[src/rtl/axi_arbiter_n.sv]
// N-master to 1-slave AXI3 arbiter with independent read/write paths.
// Each path runs one burst at a time; the downstream ID carries the granted master index.
package axi_arbiter_pkg;
  typedef struct packed {
    logic [31:0] araddr;
    logic [3:0]  arid;
    logic [3:0]  arlen;
    logic [2:0]  arsize;
    logic [1:0]  arburst;
    logic        arvalid;
    logic [31:0] awaddr;
    logic [3:0]  awid;
    logic [3:0]  awlen;
    logic [2:0]  awsize;
    logic [1:0]  awburst;
    logic        awvalid;
    logic [31:0] wdata;
    logic [3:0]  wstrb;
    logic [3:0]  wid;
    logic        wlast;
    logic        wvalid;
    logic        rready;
    logic        bready;
  } axi_req_t;

  typedef struct packed {
    logic        arready;
    logic        awready;
    logic        wready;
    logic [31:0] rdata;
    logic [3:0]  rid;
    logic [1:0]  rresp;
    logic        rlast;
    logic        rvalid;
    logic [3:0]  bid;
    logic [1:0]  bresp;
    logic        bvalid;
  } axi_resp_t;
endpackage

module axi_arbiter_n
  import axi_arbiter_pkg::*;
#(
  parameter int unsigned NUM_MASTERS = 3,
  parameter int unsigned ROUND_ROBIN = 1
) (
  input  logic      clk,
  input  logic      reset,
  input  axi_req_t  m_req  [NUM_MASTERS],
  output axi_resp_t m_resp [NUM_MASTERS],
  output axi_req_t  s_req,
  input  axi_resp_t s_resp
);

  typedef enum logic [1:0] {R_IDLE, R_ADDR, R_DATA} r_state_e;
  typedef enum logic [1:0] {W_IDLE, W_ADDR, W_DATA, W_RESP} w_state_e;

  r_state_e r_state_q, r_state_d;
  w_state_e w_state_q, w_state_d;
  logic [3:0] r_gnt_q, r_gnt_d, r_ptr_q, r_ptr_d;
  logic [3:0] w_gnt_q, w_gnt_d, w_ptr_q, w_ptr_d;
  logic [NUM_MASTERS-1:0] ar_req, aw_req;
  logic [4:0] r_pick, w_pick;
  logic unused_ids;

  // Returns {found, index}; search starts at ptr for round-robin, at 0 otherwise.
  function automatic logic [4:0] pick(input logic [NUM_MASTERS-1:0] req, input logic [3:0] ptr);
    logic [4:0] res;
    int unsigned j;
    res = '0;
    for (int unsigned k = 0; k < NUM_MASTERS; k++) begin
      j = (ROUND_ROBIN != 0) ? (32'(ptr) + k) % NUM_MASTERS : k;
      for (int unsigned i = 0; i < NUM_MASTERS; i++)
        if (!res[4] && i == j && req[i]) res = {1'b1, 4'(i)};
    end
    return res;
  endfunction

  function automatic logic [3:0] next_ptr(input logic [3:0] idx);
    return (32'(idx) == NUM_MASTERS - 1) ? '0 : idx + 4'd1;
  endfunction

  always_comb begin
    ar_req     = '0;
    aw_req     = '0;
    unused_ids = 1'b0;
    for (int unsigned i = 0; i < NUM_MASTERS; i++) begin
      ar_req[i]  = m_req[i].arvalid;
      aw_req[i]  = m_req[i].awvalid;
      unused_ids = unused_ids ^ (^{m_req[i].arid, m_req[i].awid, m_req[i].wid});
    end
    r_pick = pick(ar_req, r_ptr_q);
    w_pick = pick(aw_req, w_ptr_q);
  end

  // Handshake terms use the already state-gated downstream signals.
  always_comb begin
    r_state_d = r_state_q;
    r_gnt_d   = r_gnt_q;
    r_ptr_d   = r_ptr_q;
    w_state_d = w_state_q;
    w_gnt_d   = w_gnt_q;
    w_ptr_d   = w_ptr_q;
    case (r_state_q)
      R_IDLE: if (r_pick[4]) begin
        r_gnt_d   = r_pick[3:0];
        r_ptr_d   = next_ptr(r_pick[3:0]);
        r_state_d = R_ADDR;
      end
      R_ADDR: if (s_req.arvalid && s_resp.arready) r_state_d = R_DATA;
      R_DATA: if (s_resp.rvalid && s_req.rready && s_resp.rlast) r_state_d = R_IDLE;
      default: r_state_d = R_IDLE;
    endcase
    case (w_state_q)
      W_IDLE: if (w_pick[4]) begin
        w_gnt_d   = w_pick[3:0];
        w_ptr_d   = next_ptr(w_pick[3:0]);
        w_state_d = W_ADDR;
      end
      W_ADDR: if (s_req.awvalid && s_resp.awready) w_state_d = W_DATA;
      W_DATA: if (s_req.wvalid && s_resp.wready && s_req.wlast) w_state_d = W_RESP;
      W_RESP: if (s_resp.bvalid && s_req.bready) w_state_d = W_IDLE;
      default: w_state_d = W_IDLE;
    endcase
  end

  always_comb begin
    s_req = '0;
    if (r_state_q == R_ADDR) s_req.arid = r_gnt_q;
    if (w_state_q == W_ADDR) s_req.awid = w_gnt_q;
    if (w_state_q == W_DATA) s_req.wid  = w_gnt_q;
    for (int unsigned i = 0; i < NUM_MASTERS; i++) begin
      m_resp[i] = '0;
      if (4'(i) == r_gnt_q) begin
        if (r_state_q == R_ADDR) begin
          s_req.araddr      = m_req[i].araddr;
          s_req.arlen       = m_req[i].arlen;
          s_req.arsize      = m_req[i].arsize;
          s_req.arburst     = m_req[i].arburst;
          s_req.arvalid     = m_req[i].arvalid;
          m_resp[i].arready = s_resp.arready;
        end
        if (r_state_q == R_DATA) begin
          s_req.rready     = m_req[i].rready;
          m_resp[i].rdata  = s_resp.rdata;
          m_resp[i].rid    = s_resp.rid;
          m_resp[i].rresp  = s_resp.rresp;
          m_resp[i].rlast  = s_resp.rlast;
          m_resp[i].rvalid = s_resp.rvalid;
        end
      end
      if (4'(i) == w_gnt_q) begin
        if (w_state_q == W_ADDR) begin
          s_req.awaddr      = m_req[i].awaddr;
          s_req.awlen       = m_req[i].awlen;
          s_req.awsize      = m_req[i].awsize;
          s_req.awburst     = m_req[i].awburst;
          s_req.awvalid     = m_req[i].awvalid;
          m_resp[i].awready = s_resp.awready;
        end
        if (w_state_q == W_DATA) begin
          s_req.wdata      = m_req[i].wdata;
          s_req.wstrb      = m_req[i].wstrb;
          s_req.wlast      = m_req[i].wlast;
          s_req.wvalid     = m_req[i].wvalid;
          m_resp[i].wready = s_resp.wready;
        end
        if (w_state_q == W_RESP) begin
          s_req.bready     = m_req[i].bready;
          m_resp[i].bid    = s_resp.bid;
          m_resp[i].bresp  = s_resp.bresp;
          m_resp[i].bvalid = s_resp.bvalid;
        end
      end
    end
  end

  always_ff @(posedge clk) begin
    if (reset) begin
      r_state_q <= R_IDLE;
      w_state_q <= W_IDLE;
      r_gnt_q   <= '0;
      w_gnt_q   <= '0;
      r_ptr_q   <= '0;
      w_ptr_q   <= '0;
    end else begin
      r_state_q <= r_state_d;
      w_state_q <= w_state_d;
      r_gnt_q   <= r_gnt_d;
      w_gnt_q   <= w_gnt_d;
      r_ptr_q   <= r_ptr_d;
      w_ptr_q   <= w_ptr_d;
    end
  end

endmodule
[config.mk]
export PLATFORM = asap7
export DESIGN_NAME = axi_arbiter_n
export DESIGN_NICKNAME = d
export VERILOG_FILES = /design/src/rtl/axi_arbiter_n.sv
export SDC_FILE = /design/constraint.sdc
export NUM_CORES = 1
export LEC_CHECK = 0
export BUFFER_PORTS_ARGS = -buffer_cell BUFx2_ASAP7_75t_R
export CAP_MARGIN = 15
export CORE_AREA = 1 1 24.5 24.7
export CORNER = WC
export CTS_CLUSTER_SIZE = 20
export DETAILED_ROUTE_END_ITERATION = 10
export DIE_AREA = 0 0 25.5 25.7
export HOLD_SLACK_MARGIN = 3.0
export REMOVE_ABC_BUFFERS = 1
export SKIP_CTS_REPAIR_TIMING = 1
export SYNTH_ARGS = -nofsm -noshare
export SYNTH_HDL_FRONTEND = slang
export SYNTH_SLANG_ARGS = --single-unit
[constraint.sdc]
# times in ps, capacitances in fF
create_clock -name clk -period 510 [get_ports clk]
set_input_delay 76.5 -clock clk [delete_from_list [all_inputs] [get_ports clk]]
set_output_delay 76.5 -clock clk [all_outputs]
set_load 5 [all_outputs]
After elaboration in Yosys (flattened, before gate mapping)

Index checks and enable logic that the tools add are counted.

Bits of input ports: 460
Latch bits: 0
Bits in read-only memories: 0
Logic and storage cells: 213
Memory bits (writable): 0
Memories: 0
Output and inout bits: 286
Register bits: 20

Order comparisons: 0
Div/mod/pow operators: 6
Shifts and indexed selects: 0
Multiply operators: 0
Bitwise logic cells: 0
Equal/unequal tests: 30
$add $sub $neg: 6
Mux-type cells: 94
Reductions and logical operators: 71

Operator list:

| operator                                                                  | count |
|---|---|
| 32-bit 2-to-1 mux                                                         | 12 |
| 1-bit by 32-bit equality test with 1-bit output (first input constant)    | 6 |
| 2-bit by 32-bit equality test with 1-bit output (first input constant)    | 6 |
| 32-bit logical NOT                                                        | 6 |
| 40-bit 2-to-1 mux                                                         | 4 |
| 46-bit 2-to-1 mux                                                         | 3 |
| 32-bit by 2-bit remainder unit with 32-bit output (second input constant) | 4 |
| 36-bit 2-to-1 mux                                                         | 3 |
| 10-bit 2-to-1 mux                                                         | 9 |
| 5-bit 2-to-1 mux                                                          | 18 |
| 4-bit by 2-bit remainder unit with 32-bit output (second input constant)  | 2 |
| 1-bit logical AND                                                         | 41 |
| 2-bit 2-to-1 mux                                                          | 16 |
| 7-bit 2-to-1 mux                                                          | 4 |
| 4-bit 2-to-1 mux                                                          | 5 |
| 1-bit 2-to-1 mux                                                          | 18 |
| 1-bit logical NOT                                                         | 16 |
| 2-bit inequality test (second input constant)                             | 7 |
| 4-bit by 1-bit adder with 5-bit output (second input constant)            | 2 |
| 4-bit by 2-bit adder with 5-bit output (second input constant)            | 2 |
| 4-bit by 1-bit adder with 4-bit output (second input constant)            | 2 |
| 1-bit by 4-bit equality test with 1-bit output (first input constant)     | 2 |
| 2-bit by 4-bit equality test with 1-bit output (first input constant)     | 2 |
| 4-bit by 2-bit equality test with 1-bit output (second input constant)    | 2 |
| 9 further kinds                                                           | 15 |

Depth between registers and ports, before layout

Gate-level depths: netlist of the first run.

Depth after elaboration: 38
Gate-level depth with buffers: 6
Depth with buffers taken out: 5

Worst setup path before layout of the first run

No wires, ideal clock.

Kind: register to output
From: register w_state_q[1]
To: output s_req[35] (netlist bit)
Required time: 433.5 ps
Arrival: 353.9 ps
Stages on the path, launching flop included: 7
Path slack: 79.6 ps
Cell sequence: DFFHQNx1 > INVx2 > NAND2x1 > NOR2x1 > BUFx2 > AO221x1 > OA21x2

RTL lines:

| item                   | line | RTL |
|---|---|---|
| start, declared        | 59   | `w_state_e w_state_q, w_state_d;` |
| start signal, assigned | 188  | `w_state_q <= w_state_d;` |
| end, declared          | 51   | `output axi_req_t s_req,` |

==> key figures, run 1 <==
Floorplan
  – Row count: 87
  – Die footprint: 655.4 um2
  – Initial Util: 0.1344
  – Core ar.: 550.5 um2
  – Die width: 25.50 um
  – Die H: 25.70 um
  – IO Count: 746

STA
  – Actual slew at the worst max-slew pin: 122.7 ps
  – # setup viols final: 9
  – FMAX: 1947 MHz
  – Final period utilization: 1.007
  – Slew HR: 0.6167
  – Hold Worst Slack: 41.69 ps
  – Final hold vios: 0
  – Max Slew Vio Count: 0
  – Tmin final: 513.6 ps
  – Final Skew: 0.3856 ps
  – RSZ-0062 raised after global routing: true
  – Setup slack after layout: -3.596 ps

Clocking
  – Clk buf depth: 2
  – CTS tree: built
  – H-tree lvl count: 1
  – TritonCTS Buffers: 3
  – Clock slew at reported path FFs: 17 ps
  – Worst-skew pair later-pin latency: 61 ps
  – CTS sink cnt: 10
  – CTS root buf: BUFx8

Power and ir drop
  – Static leakage: 2370 nW
  – Pwr per Cell Area: 3032 mW/mm2
  – VDD IR max: 0.8488 mV

Place
  – Port Buffer Count: 703
  – Place WS: 12.60 ps
  – GP Congestion: 0.6485
  – Detailed Place HPWL: 4011 um

Synth
  – Yosys warns: 1
  – Primary FF master, synth: DFFHQNx1
  – Sequential cell area fraction in the yosys report: 0.03942
  – Avg Cell Area, Syn: 0.09849 um2
  – Leading area contributor after synthesis: AND2x2
  – Synthesized flop and latch total: 10
  – Synth area leaders: AND2x2 (28%), AO22x1 (14%), BUFx2 (9.8%)
  – Mapped Cells: 751
  – Post-synth top area share: 0.2756
  – Post-Syn Area: 73.96 um2
  – Netlist cell types: 30
  – Ys async rst share: 0

Worst setup path
  – Critical path arrival: 437 ps
  – CP Max Fanout: 9
  – Startpoint Class: flop
  – Worst stage delay on the critical path: 111 ps
  – Top cell by count, worst path: BUFx6f
  – CP required: 434 ps
  – Critical path, cell by cell: BUFx12f -> NAND2x2 -> NOR2x2 -> BUFx6f -> AO221x1 -> OA21x2 -> BUFx6f
  – Slowest CP cell: DFFHQNx2
  – Critical path type: flop to primary output
  – CP endpoint kind: primary output

Finish
  – Final #Nets: 1882
  – Layout cell share with drive strength beyond 1: 0.7641
  – Layout fillers: 2428
  – Antenna cells: 0
  – Area Overhead vs Synth: 84.05%
  – Post-layout util: 0.2473

Drt
  – WL M2: 1568 um
  – Top sig layer: M5
  – M4 wire length: 918 um
  – First-pass DRT Iterations: 4
  – WL M3: 1807 um
  – Wire per inst: 3.013 um
  – Post-DR vias/cell: 6.963
  – Remaining DRCs: 0
  – Antenna viol nets, final: 0
  – Iter 0 DRT Violations: 243
  – Vias after detailed routing: 11100
  – Routed wire length: 4803 um

Status
  – Failing checks: setup timing
  – Status: finished with violations

Global routing
  – Global-route wire length before repair: 6398 um
  – Pin count of the biggest net entering global routing: 49
  – Number of global-route vias before repair: 10400
  – Grt total ovfl: 0
  – GRT Total Usage: 0.07910

Min path
  – Min-delay worst type: input port to flop

Job
  – MaxCap Viol Count: 0
final cells by class:
type / count / area [um2] / share of cell area
multi-input combinational: 624 / 63.48 / 0.4663
timing repair buffer: 762 / 63.04 / 0.4631
tap: 174 / 5.074 / 0.03727
sequential: 10 / 2.974 / 0.02185
inverter: 15 / 0.7727 / 0.005676
clock buffer: 3 / 0.5249 / 0.003856
tie: 6 / 0.2624 / 0.001928
final timing paths:
check / cells past startpoint / slack (ps) / from / end
setup / recovery: 7 / -4 / w_gnt_q[1]$_SDFFE_PP0P_ / s_req[16]
hold / removal: 2 / 42 / reset / w_ptr_q[0]$_SDFFE_PP0P_
setup reg to reg: 7 / 99 / w_gnt_q[1]$_SDFFE_PP0P_ / w_state_q[0]$_SDFFE_PP0P_
hold reg to reg: 3 / 125 / w_ptr_q[0]$_SDFFE_PP0P_ / w_ptr_q[0]$_SDFFE_PP0P_
through the flow:
step | setup TNS [ps] | cells | area [um2] | total power (W)
6_report | -16.93 | 1594 | 136.1 | 0.0004128
3_3_place_gp | 0 | 1565 | 126.2 | 0.0003523
5_1_grt | -567.2 | 1594 | 136.1 | 0.0004290
3_5_place_dp | 0 | 1565 | 126.2 | 0.0003537
2_1_floorplan | -45940 | 651 | 66.32 | 0.0002351
4_1_cts | -5546 | 1568 | 126.7 | 0.0003771
logic make-up after synthesis:
kind of cell / Yosys count / share of synthesized area
flops: 10 / 0.03942
buf+inv: 120 / 0.1159
simple gates: 346 / 0.4145
other cells: 1 / 0.0005914
compound gates: 274 / 0.4295
flip-flops by register name, summed over array words and instances, names as in the netlist:
register,flops
r_gnt_q,1
r_ptr_q,2
w_gnt_q,2
r_state_q,2
w_ptr_q,1
w_state_q,2
synthesized netlist by cell type, types with 2 or more instances:
library cell / count
OA211x2: 11
AO222x2: 2
AND4x1: 9
INVx2: 4
OA21x2: 48
BUFx2: 99
NOR2x1: 5
DFFHQNx1: 10
AO221x1: 37
OA222x2: 2
AND3x1: 74
AO32x1: 10
BUFx6f: 2
BUFx3: 4
AO22x1: 80
AND2x4: 3
NAND2x1: 14
INVx1: 11
OR3x1: 5
AND2x2: 233
AOI21x1: 3
AO21x1: 77
power by group:
part | total (W) | leakage, nW | switching [W] | internal [W]
Sequential | 0.0000259 | 30.2 | 0.00000323 | 0.0000226
Combinational | 0.000364 | 2330 | 0.000179 | 0.000183
Clock | 0.0000225 | 9.90 | 0.00000689 | 0.0000156
metal layers:
layer	vias to the layer above	GRT usage
M7	-	0
M5	0	0.04916
M1	4043	-
M4	450	0.06817
M2	5444	0.1521
M3	1162	0.1277
M6	0	0
worst max-delay path: cells and delay by family, from the launching register on:
kind                   cells  cell delay [ps]
flip-flops                 1              111
AO/OA/AOI/OAI              2               85
buffers and inverters      3              113
AND/OR/NAND/NOR            2               62
cell usage in the layout, fill, tap and decap left out, types with 4 or more instances in the layout:
master / synthesis / routed
AO22x1: 80 / 79
OR3x1: 5 / 5
INVx1: 11 / 9
NOR2x1: 5 / 4
BUFx6f: 2 / 57
AND4x1: 9 / 9
AND2x6: 0 / 5
AND3x1: 74 / 73
INVx2: 4 / 5
AND2x2: 233 / 229
BUFx12f: 0 / 8
AO32x1: 10 / 10
AO221x1: 37 / 37
AND2x4: 3 / 6
BUFx4f: 0 / 9
BUFx3: 4 / 64
TIELOx1: 1 / 6
AO21x1: 77 / 77
NAND2x1: 14 / 14
OA21x2: 48 / 48
BUFx2: 99 / 618
DFFHQNx2: 0 / 4
OA211x2: 11 / 11
DFFHQNx1: 10 / 6
Note: power is estimated with default switching activity, not from simulation.
==> run 2: changes to the inputs <==
--- a/config.mk
+++ b/config.mk
@@ -13,7 +13,7 @@
 export DETAILED_ROUTE_END_ITERATION = 10
 export DIE_AREA = 0 0 25.5 25.7
 export HOLD_SLACK_MARGIN = 3.0
-export REMOVE_ABC_BUFFERS = 1
+export MAX_ROUTING_LAYER = M5
 export SKIP_CTS_REPAIR_TIMING = 1
 export SYNTH_ARGS = -nofsm -noshare
 export SYNTH_HDL_FRONTEND = slang
==> run 2 against run 1 <==
Net effect:
- the run still ends with setup timing unresolved
- design area shrank 2.2%
- non-clock buffer count fell by 9
- critical endpoint is now s_req[14]
- die area unchanged
- combinational power is 2% lower
==> key figures, run 2 (same netlist as run 1, synthesis figures left out) <==
Status
  – Status: finished with violations (unchanged)
  – Failing checks: setup timing (unchanged)

Finish
  – Layout cell share with drive strength beyond 1: 0.7645 (was 0.7641)
  – Post-layout util: 0.2418 (was 0.2473)
  – Area of the multi-input gates: 63.34 um2 (was 63.48 um2)
  – Layout fillers: 2429 (was 2428)
  – Final #Nets: 1872 (was 1882)
  – Antenna cells: 0 (unchanged)
  – Area Overhead vs Synth: 79.99% (was 84.05%)
  – Commonest cells after routing, fill and taps aside: BUFx2 (659), AND2x2 (231), AO21x1 (77), AO22x1 (77), AND3x1 (72) (was BUFx2 (618), AND2x2 (229), AO22x1 (79))
  – Reg area: 2.974 um2 (unchanged)
  – Most common cell after layout, fill and taps aside: BUFx2 (unchanged)

Min path
  – Hold_sp: reset (unchanged)
  – Min-delay worst type: input port to flop (unchanged)
  – Hold depth: 2 (unchanged)
  – Worst hold endpoint: w_ptr_q[0]$_SDFFE_PP0P_ (unchanged)

Clocking
  – Clk buf depth: 2 (unchanged)
  – Worst-skew pair later-pin latency: 60 ps (was 61 ps)
  – TritonCTS Buffers: 3 (unchanged)
  – Clock slew at reported path FFs: 17 ps (about the same)
  – CTS root buf: BUFx8 (unchanged)
  – CTS sink cnt: 10 (unchanged)
  – CTS tree: built (unchanged)
  – H-tree lvl count: 1 (unchanged)

Power and ir drop
  – Switching power: 0.0001899 W (was 0.0001892 W)
  – Pwr per Cell Area: 3045 mW/mm2 (was 3032 mW/mm2)
  – Internal Power: 0.0002132 W (was 0.0002213 W)
  – Static leakage: 2227 nW (was 2370 nW)
  – VDD IR max: 0.5617 mV (was 0.8488 mV)
  – Flop pwr share: 0.065 (was 0.063)
  – Sw Share: 0.4685 (was 0.4583)
  – Comb power frac: 0.879 (was 0.883)
  – Clock share of power: 0.056 (was 0.054)
  – Power, Total: 0.0004054 W (was 0.0004128 W)

Floorplan
  – IO Count: 746 (unchanged)
  – Row count: 87 (unchanged)
  – Initial Util: 0.1344 (unchanged)
  – Die width: 25.50 um (unchanged)
  – Core ar.: 550.5 um2 (unchanged)
  – Die H: 25.70 um (unchanged)
  – Die footprint: 655.4 um2 (unchanged)

Job
  – MaxCap Viol Count: 0 (unchanged)

Drt
  – Iter 0 DRT Violations: 209 (was 243)
  – Remaining DRCs: 0 (unchanged)
  – Routed wire length: 4616 um (was 4803 um)
  – Vias after detailed routing: 11000 (was 11100)
  – Antenna viol nets, final: 0 (unchanged)
  – Wire per inst: 2.914 um (was 3.013 um)
  – Post-DR vias/cell: 6.944 (was 6.963)
  – First-pass DRT Iterations: 4 (unchanged)

STA
  – Tmin final: 518.8 ps (was 513.6 ps)
  – RSZ-0062 raised after global routing: true (unchanged)
  – Final period utilization: 1.017 (was 1.007)
  – Slew HR: 0.5983 (was 0.6167)
  – Actual slew at the worst max-slew pin: 128.5 ps (was 122.7 ps)
  – # setup viols final: 16 (was 9)
  – FMAX: 1928 MHz (was 1947 MHz)
  – Setup TNS Final: -43.51 ps (was -16.93 ps)
  – Final hold vios: 0 (unchanged)
  – Setup slack after layout: -8.771 ps (was -3.596 ps)
  – Max Slew Vio Count: 0 (unchanged)
  – Final Skew: 0.3627 ps (was 0.3856 ps)

Worst setup path
  – R2r worst-path depth: 6 (was 7)
  – CP required: 434 ps (about the same)
  – Critical path arrival: 442 ps (was 437 ps)
  – Startpoint Class: flop (unchanged)
  – Reg2reg start: w_gnt_q[1]$_SDFFE_PP0P_ (unchanged)
  – R2r setup slk: 110 ps (was 99 ps)
  – Critical path type: flop to primary output (unchanged)
  – Reg2reg end: w_state_q[0]$_SDFFE_PP0P_ (unchanged)
  – CP endpoint kind: primary output (unchanged)
  – CP Max Fanout: 37 (was 9)

Place
  – Detailed Place HPWL: 3915 um (was 4011 um)
  – Port Buffer Count: 703 (unchanged)
  – GP Congestion: 0.7030 (was 0.6485)

Global routing
  – GRT Total Usage: 0.1002 (was 0.07910)
  – Number of global-route vias before repair: 10290 (was 10400)
  – Pin count of the biggest net entering global routing: 49 (unchanged)
  – Global-route wire length before repair: 6305 um (was 6398 um)
  – Grt total ovfl: 0 (unchanged)
run 2: changes by cell type in the layout (fill, tap and decap cells not counted), moves of 2 or more:
cell	before	now
AND2x2	229	231
AND2x4	6	4
AO22x1	79	77
AO22x2	1	3
BUFx2	618	659
BUFx3	64	35
BUFx4	2	0
BUFx4f	9	20
BUFx6f	57	28
run 2: worst max path at each step:
stage / slack (ps) / end / from / depth (start not counted)
floorplan: 80 / s_req[35] / w_state_q[1]$_SDFFE_PP0P_ / 6
global placement: 36 / s_req[70] / w_gnt_q[1]$_SDFFE_PP0P_ / 5
detailed placement: 34 / s_req[70] / w_gnt_q[1]$_SDFFE_PP0P_ / 5
CTS: -37 / s_req[13] / w_gnt_q[1]$_SDFFE_PP0P_ / 5
global route: -19 / s_req[14] / w_gnt_q[0]$_SDFFE_PP0P_ / 7
finish: -9 / s_req[14] / w_gnt_q[0]$_SDFFE_PP0P_ / 7
run 2: power by group through the flow:
stage	Sequential, W	Combinational, W	Clock, W
final	0.0000264	0.000356	0.0000226
after global routing	0.0000266	0.000370	0.0000242
after CTS	0.0000258	0.000331	0.0000231
after detailed placement	0.0000262	0.000330	0
after global placement	0.0000262	0.000328	0
after floorplan	0.0000255	0.000229	0
run 2: metrics by stage:
step,area [um2],worst slack [ps],hold slack (ps),cells
2_1_floorplan,74.18,79.63,67.82,756
5_1_grt,133.1,-18.54,36.90,1584
4_1_cts,126.6,-37.21,35.53,1565
3_5_place_dp,126.1,34.41,103.1,1562
6_report,133.1,-8.771,37.18,1584
3_3_place_gp,126.1,36.46,102.3,1562
run 2: area by class of cell:
class | instances | area share
inverters | 15 | 0.005914
well taps | 174 | 0.03811
tie cells | 6 | 0.001971
repair buffers | 753 | 0.4520
multi-input cells | 623 | 0.4757
clock buffers | 3 | 0.003943
flip-flops and latches | 10 | 0.02234
run 2: critical path, stage by stage, from the launching register on:
cell,delay [ps]
DFFHQNx2,98
BUFx6f,44
NAND2x2,20
NOR2x1,28
BUFx10,46
AO221x1,61
OA21x2,33
BUFx4f,35
run 2: routing by layer:
metal	track usage	vias up	routed length, um	share of wire
M1	-	4022	-	-
M4	0.05536	400	921	0.20
M6	-	0	0	0
M5	0.04005	0	424	0.092
M2	0.1616	5327	1533	0.33
M3	0.1273	1251	1737	0.38
M7	-	-	0	0
